--- config.mk ---
export PLATFORM = asap7
export DESIGN_NAME = mux_nto1_scan
export DESIGN_NICKNAME = d
export VERILOG_FILES = /design/src/rtl/mux_scan_pkg.sv /design/src/rtl/mux_next_en.sv /design/src/rtl/mux_nto1_scan.sv
export SDC_FILE = /design/constraint.sdc
export NUM_CORES = 1
export LEC_CHECK = 0
export ABC_AREA = 1
export BUFFER_PORTS_ARGS = -buffer_cell BUFx2_ASAP7_75t_R
export CAP_MARGIN = 20
export CORE_UTILIZATION = 35
export CORNER = BC
export CTS_CLUSTER_DIAMETER = 5
export DETAILED_ROUTE_END_ITERATION = 6
export GPL_TIMING_DRIVEN = 0
export PLACE_DENSITY = 0.58
export SLEW_MARGIN = 15
export SYNTH_ARGS = -nofsm -noshare
export SYNTH_HDL_FRONTEND = slang
export SYNTH_SLANG_ARGS = --single-unit
--- constraint.sdc ---
# times in ps, capacitances in fF
create_clock -name clk -period 400 [get_ports clk]
set_clock_uncertainty 5 [all_clocks]
set_input_delay 0 -clock clk [delete_from_list [all_inputs] [get_ports clk]]
set_output_delay 0 -clock clk [all_outputs]
set_load 0.5 [all_outputs]
--- src/rtl/mux_scan_pkg.sv ---
// Shared mode codes and FSM encoding for the scanning N:1 mux.
package mux_scan_pkg;

  localparam logic [1:0] MODE_MAN  = 2'd0;
  localparam logic [1:0] MODE_SCAN = 2'd1;
  localparam logic [1:0] MODE_HOLD = 2'd2;

  typedef enum logic {
    ST_IDLE = 1'b0,
    ST_SCAN = 1'b1
  } state_t;

endpackage

--- src/rtl/mux_next_en.sv ---
// Round-robin finder: first enabled channel strictly above cur, wrapping.
// With cur = CH-1 the result is the lowest enabled channel.
module mux_next_en
  import mux_scan_pkg::*;
#(
  parameter int CH    = 4,
  parameter int SEL_W = 2
) (
  input  logic [CH-1:0]    ch_en,
  input  logic [SEL_W-1:0] cur,
  output logic [SEL_W-1:0] next,
  output logic             wrap,
  output logic             none
);

  logic             found;
  logic [SEL_W-1:0] idx;

  // Offset CH lands back on cur itself, so a lone enabled channel finds itself.
  always_comb begin
    next  = cur;
    found = 1'b0;
    idx   = '0;
    for (int off = 1; off <= CH; off++) begin
      idx = SEL_W'((int'(cur) + off) % CH);
      if (!found && ch_en[idx]) begin
        next  = idx;
        found = 1'b1;
      end
    end
  end

  assign none = ~|ch_en;
  assign wrap = found && (next <= cur);

endmodule

--- src/rtl/mux_nto1_scan.sv ---
// N:1 registered mux with manual select, round-robin auto-scan with dwell,
// and freeze. busy is a direct decode of the FSM state.
module mux_nto1_scan
  import mux_scan_pkg::*;
#(
  parameter int WIDTH   = 8,
  parameter int CH      = 4,
  parameter int SEL_W   = 2,
  parameter int DWELL_W = 8
) (
  input  logic                  clk,
  input  logic                  rst_n,
  input  logic [1:0]            mode,
  input  logic [SEL_W-1:0]      sel_in,
  input  logic [CH-1:0]         ch_en,
  input  logic [DWELL_W-1:0]    dwell,
  input  logic                  start,
  input  logic [CH*WIDTH-1:0]   din,
  output logic [WIDTH-1:0]      dout,
  output logic                  dout_valid,
  output logic [SEL_W-1:0]      cur_sel,
  output logic                  busy,
  output logic                  scan_wrap
);

  localparam logic [SEL_W-1:0] LAST_CH = SEL_W'(CH - 1);
  localparam logic [SEL_W:0]   CH_L    = (SEL_W + 1)'(CH);

  state_t               state, state_d;
  logic [DWELL_W-1:0]   dwell_cnt, cnt_d;
  logic [WIDTH-1:0]     dout_d;
  logic                 valid_d;
  logic [SEL_W-1:0]     sel_d;
  logic                 wrap_d;

  logic [WIDTH-1:0]     ch_data [CH];
  logic [WIDTH-1:0]     man_dout;
  logic                 man_valid;
  logic [SEL_W-1:0]     find_cur;
  logic [SEL_W-1:0]     find_next;
  logic                 find_wrap;
  logic                 find_none;

  always_comb begin
    for (int k = 0; k < CH; k++) begin
      ch_data[k] = din[k*WIDTH +: WIDTH];
    end
  end

  // Out-of-range manual selects produce a zero, invalid output.
  always_comb begin
    man_valid = ({1'b0, sel_in} < CH_L);
    man_dout  = man_valid ? ch_data[sel_in] : '0;
  end

  // One finder serves both searches: lowest-enabled from IDLE, next-enabled in SCAN.
  assign find_cur = (state == ST_IDLE) ? LAST_CH : cur_sel;

  mux_next_en #(
    .CH    (CH),
    .SEL_W (SEL_W)
  ) u_next_en (
    .ch_en (ch_en),
    .cur   (find_cur),
    .next  (find_next),
    .wrap  (find_wrap),
    .none  (find_none)
  );

  always_comb begin
    state_d = state;
    cnt_d   = dwell_cnt;
    dout_d  = dout;
    valid_d = dout_valid;
    sel_d   = cur_sel;
    wrap_d  = 1'b0;
    case (state)
      ST_IDLE: begin
        if (mode == MODE_MAN) begin
          sel_d   = sel_in;
          dout_d  = man_dout;
          valid_d = man_valid;
        end else if (mode == MODE_SCAN && start) begin
          state_d = ST_SCAN;
          cnt_d   = '0;
          sel_d   = find_none ? cur_sel : find_next;
        end
      end
      ST_SCAN: begin
        if (mode == MODE_MAN) begin
          state_d = ST_IDLE;
          cnt_d   = '0;
          sel_d   = sel_in;
          dout_d  = man_dout;
          valid_d = man_valid;
        end else if (mode == MODE_SCAN) begin
          if (find_none) begin
            valid_d = 1'b0;
            cnt_d   = '0;
          end else begin
            dout_d  = ch_data[cur_sel];
            valid_d = ch_en[cur_sel];
            // >= covers dwell being lowered below the running count.
            if (!ch_en[cur_sel] || dwell_cnt >= dwell) begin
              sel_d  = find_next;
              cnt_d  = '0;
              wrap_d = find_wrap;
            end else begin
              cnt_d = dwell_cnt + DWELL_W'(1);
            end
          end
        end
      end
      default: state_d = ST_IDLE;
    endcase
  end

  always_ff @(posedge clk) begin
    if (!rst_n) begin
      state      <= ST_IDLE;
      dwell_cnt  <= '0;
      dout       <= '0;
      dout_valid <= 1'b0;
      cur_sel    <= '0;
      scan_wrap  <= 1'b0;
    end else begin
      state      <= state_d;
      dwell_cnt  <= cnt_d;
      dout       <= dout_d;
      dout_valid <= valid_d;
      cur_sel    <= sel_d;
      scan_wrap  <= wrap_d;
    end
  end

  assign busy = (state == ST_SCAN);

endmodule
==> flow_summary.ini, run 1 <==
[status]
status = finished clean

[clock_network]
cts_buffers = 3
cts_setup_buffers = 0
ctsHtreeMaxLevel = 1
clock_latency_ps = 35
cts_root_buf = BUFx2
cts_hold_buf = 9
clockBufferDepth = 2
clock-sinks = 21
clk_pin_slew_ps = 28
cts_resized = 0
cts_tree = built

[timing]
setup_viol = 0
period_share_pct = 57.4
timing.fmax_ghz = 4.35
hold_viol_final = 0
fin_setup_tns_ps = 0
relSlewSlack_pct = 73.3
worst_pin_slew_ps = 85.5
min_period_ps = 230
rsz0062_at_grt = no
drv_slew = 0

[die]
initial_core_util_pct = 36.2
ioPinCount = 64
core_um2 = 91.3
die_x_um = 11.7
fp.dieH_um = 11.7
die_area_um2 = 137
row_count = 35

[worst_setup_path]
critPathLaunch = cur_sel[0]
cp-end-kind = flip-flop
worst-setup-path-type = flip-flop to flip-flop
arrival_ps = 256
critPathMaxFanout = 6
worstSetupStartpointType = flip-flop
required_ps = 426
r2r-start = cur_sel[0]

[synth]
synth_area_um2 = 33.0
synth_top_area_share_pct = 24.6
ys_types = 28
ys.flop_type = DFFHQNx1
syn-num-nets = 380
ys_top_cells_by_count = AO21x1 (93), INVx1 (65), NAND2x1 (25), NOR2x1 (25), DFFHQNx1 (21)
synth_top_area_cell = AO21x1
async_flop_share_pct = 0
avgSynthCellArea_um2 = 0.100
synthCells = 329
synth_area_leaders = AO21x1 (25%), DFFHQNx1 (19%), INVx1 (8.6%), AOI21x1 (6.7%), NAND2x1 (6.6%)
ys_ff_latch = 21
ys_warn_count = 1
yosysMostFrequentCell = AO21x1
synth-seq-area-share_pct = 18.5

[route]
drtAntennaViolNets = 0
drc = 0
vias = 2766
drtIter0Drc = 84
drt-wirelength-per-cell_um = 1.54
viasPerCell = 5.85
drtPass1Iterations = 2
routed_wl_um = 730

[placement]
dp_hpwl_um = 594
port_buffers = 60
place.gp.congestion = 0.508
dpl-instance-area_um2 = 39.4

[flow_run]
maxCapViolations = 0

[layout]
syn_to_final_growth_pct = 22.5
regArea_um2 = 6.12
fin_nets = 455
antenna_cells = 0
multi_input_area_um2 = 22.8
drive_gt1_share_pct = 31.3
design_area_um2 = 40.5
fillerInstances = 531

[power_and_ir_drop]
powerDensity_nw_per_um2 = 5920
max-vdd-ir-drop_uv = 1510
p_leak_uw = 0.0237

[min_path]
hold_class = input port to flip-flop
hp-start = mode[1]

[global_routing]
grt-ovfl-total = 0
grt_use_total_pct = 6.52
grt_pass1_vias = 2723
grt_max_degree = 12
grt_pass1_wl_um = 1190
## through the flow
stage	util [%]	hold slack, ps	total power, µW	cells	setup WS [ps]
floorplan	-	12.2	177	329	192
global placement	43.2	19.8	202	459	177
detailed placement	43.2	20.4	202	459	177
CTS	44.2	0.420	240	472	171
global route	44.3	3.88	248	473	163
finish	44.3	3.44	240	473	170
## routing by layer
layer | track usage (%) | wire [µm]
M7 | 0 | 0
M6 | 0 | 0
M5 | 2.01 | 29
M4 | 1.85 | 66
M3 | 13.6 | 345
M2 | 14.1 | 289
## sequential cells by signal, indices dropped and copies added, names as in the netlist
signal,flops
busy,1
cur_sel,2
dout,8
dout_valid,1
dwell_cnt,8
scan_wrap,1
## worst paths after layout
kind,end,slack [ps],cells after the start
worst max-delay path,cur_sel[1],170,11
worst min-delay path,scan_wrap,3,5
worst max register to register,cur_sel[1],170,11
worst min register to register,dwell_cnt[7],37,1
## power by group
group          switching (µW)  internal [µW]  leakage [µW]
clock network            25.6           13.4      0.000174
registers                2.30           83.6       0.00344
logic                    60.6           54.0        0.0201
## area by class of cell
cell class,count,share of cell area [%]
inverter,68,7.60
tap,70,5.05
sequential,21,15.1
timing repair buffer,70,12.6
buffer,13,2.56
multi-input combinational,227,56.3
clock buffer,4,0.721
## worst max-delay path, cell delays in order, from the launching register on
cell and delay, ps:
DFFHQNx1 58, INVx2 20, NOR2x1 24, XOR2x2 27, NOR2x1 11, NOR2x2 11
NAND3x1 11, NAND2x1 9, NAND2x1 13, AOI21x1 10, AOI21x1 9, BUFx2 14
## kinds of logic (layout without fill, tap and decap cells)
logic type | Yosys count | after routing | share of synthesized area, %
AO/OA/AOI/OAI | 137 | 137 | 40.4
buffers and inverters | 81 | 155 | 12.5
AND/OR/NAND/NOR | 76 | 76 | 21.9
flip-flops | 21 | 21 | 18.5
XOR/XNOR | 13 | 13 | 6.40
adder cells (fa/ha/maj) | 1 | 1 | 0.397
## cell usage in the layout (no fill, tap or decap), drive strengths merged
master	count
AND2	5
AND3	5
AND4	1
AO21	93
AOI21	19
AOI211	3
BUF	87
DFFHQN	21
INV	68
MAJ	1
NAND2	28
NAND3	3
NOR2	27
OA21	8
OA211	1
OAI21	13
OR2	5
OR4	1
OR5	1
XNOR2	7
XOR2	6
(Power assumes the default switching activity.)
==> run 2: changes to the inputs <==
==> constraint.sdc (replaced) <==
# times in ps, capacitances in fF
create_clock -name clk -period 230 [get_ports clk]
set_clock_uncertainty 5 [all_clocks]
set_input_delay 0 -clock clk [delete_from_list [all_inputs] [get_ports clk]]
set_output_delay 0 -clock clk [all_outputs]
set_load 0.5 [all_outputs]
==> run 2 against run 1 <==
Die area did not move. Non-clock buffer count did not move. Maximum frequency rose by 4.6%. Core utilization did not move. Flip-flop and latch count did not move. Register-to-register slack got worse by 160 ps. Largest cell class unchanged. Largest power group unchanged.
==> flow_summary.ini, run 2 (synthesis results as in run 1) <==
[timing]
period_share_pct = 95.5
rsz0062_at_grt = no
min_period_ps = 220
timing.fmax_ghz = 4.55
fin_setup_tns_ps = 0
relSlewSlack_pct = 73.4
drv_slew = 0
setup_viol = 0
worst_pin_slew_ps = 85.2
hold_viol_final = 0

[min_path]
hp-start = mode[1]
min_to = scan_wrap
hold_class = input port to flip-flop
hold_depth = 5

[worst_setup_path]
slowest_stage = DFFHQNx1
reg2reg_slack_ps = 10
arrival_ps = 250
cpMostUsedCell = NOR2x1
reg2reg_to = dwell_cnt[2]
cp-end-kind = flip-flop
rr_worst_depth = 9
worstPathCellList = BUFx3 > INVx2 > OA211x2 > NOR2x1 > NOR2x1 > NAND2x1 > NAND2x1 > NAND2x2 > NOR2x1
worstSetupStartpointType = flip-flop
slowest_delay_ps = 49
required_ps = 260
worst-setup-path-type = flip-flop to flip-flop
r2r-start = cur_sel[1]
critPathMaxFanout = 10

[layout]
syn_to_final_growth_pct = 22.5
antenna_cells = 0
largest_registers = dout (8), dwell_cnt (8), cur_sel (2)
fin_nets = 455
final_common_cell = AO21x1
final_cell_mix = AO21x1 (93), BUFx2 (85), INVx1 (65)
drive_gt1_share_pct = 31.3

[global_routing]
grt-ovfl-total = 0
grt_pass1_vias = 2715
grt_pass1_wl_um = 1190
grt_max_degree = 12
grt_use_total_pct = 6.52

[clock_network]
clockBufferDepth = 2
clock_latency_ps = 35
cts_root_buf = BUFx2
ctsHtreeMaxLevel = 1
clock-sinks = 21
clk_pin_slew_ps = 27
cts_resized = 0
cts_setup_buffers = 0
cts_tree = built
cts_hold_buf = 9
cts_buffers = 3

[die]
ioPinCount = 64
initial_core_util_pct = 36.2
fp.dieH_um = 11.7
row_count = 35
die_area_um2 = 137
die_x_um = 11.7
core_um2 = 91.3

[route]
viasPerCell = 5.90
vias = 2792
drtAntennaViolNets = 0
drc = 0
wl_m4_um = 67
drtPass1Iterations = 2
wl_m2_um = 287
dr_wl_m3_um = 346
routed_wl_um = 730
drt-wirelength-per-cell_um = 1.54
drtIter0Drc = 75

[placement]
place.gp.congestion = 0.508
dp_hpwl_um = 594
port_buffers = 60

[status]
status = finished clean

[power_and_ir_drop]
max-vdd-ir-drop_uv = 2620
power_uw = 416
powerDensity_nw_per_um2 = 10300
p_leak_uw = 0.0237

[flow_run]
maxCapViolations = 0
-- run 2: cell counts in the layout (fill, tap and decap cells not counted) --
Identical to the previous run, type by type.
-- run 2: worst max path at each step --
stage	depth (start not counted)	from	endpoint
2_1_floorplan	9	cur_sel[0]	cur_sel[0]
3_3_place_gp	9	cur_sel[1]	dwell_cnt[3]
3_5_place_dp	9	cur_sel[1]	dwell_cnt[2]
4_1_cts	9	cur_sel[1]	dwell_cnt[2]
5_1_grt	9	cur_sel[1]	dwell_cnt[2]
6_report	9	cur_sel[1]	dwell_cnt[2]
-- run 2: cell type report --
cell class	instances	area, µm²
multi-input cells	227	22.8
inverters	68	3.08
plain buffers	13	1.04
fillers	532	50.9
repair buffers	70	5.10
well taps	70	2.04
flip-flops and latches	21	6.12
clock buffers	4	0.292
-- run 2: per-stage QoR --
stage / utilization [%] / setup WS, ps / hold slack [ps] / std cells / area, µm²
after detailed placement: 43.2 / 7.12 / 20.4 / 459 / 39.4
after global placement: 43.2 / 6.53 / 19.8 / 459 / 39.4
final: 44.3 / 10.3 / 3.57 / 473 / 40.5
after floorplan: - / 21.7 / 12.2 / 329 / 33.0
after global routing: 44.3 / 1.43 / 3.88 / 473 / 40.5
after CTS: 44.2 / 9.93 / 0.420 / 472 / 40.4
-- run 2: metal layers --
| layer | up-vias | global-route usage [%] | share of wire [%] |
|---|---|---|---|
| M5 | 0 | 2.01 | 4.0 |
| M2 | 1405 | 14.1 | 39 |
| M1 | 1207 | - | - |
| M7 | - | 0 | 0 |
| M4 | 29 | 1.82 | 9.2 |
| M3 | 151 | 13.6 | 47 |
| M6 | 0 | 0 | 0 |
-- run 2: worst max-delay path: cells and delay by family (launching register included) --
family	cells	cell delay (ps)
buffers and inverters	2	42
AO/OA/AOI/OAI	1	35
AND/OR/NAND/NOR	6	85
flip-flops	1	49
-- run 2: power breakdown --
| part | internal [µW] | total (µW) | switching, µW | leakage, µW |
|---|---|---|---|---|
| logic | 93.7 | 199 | 105 | 0.0201 |
| registers | 145 | 149 | 4.00 | 0.00344 |
| clock network | 23.4 | 67.9 | 44.5 | 0.000174 |
| total | 262 | 416 | 154 | 0.0237 |
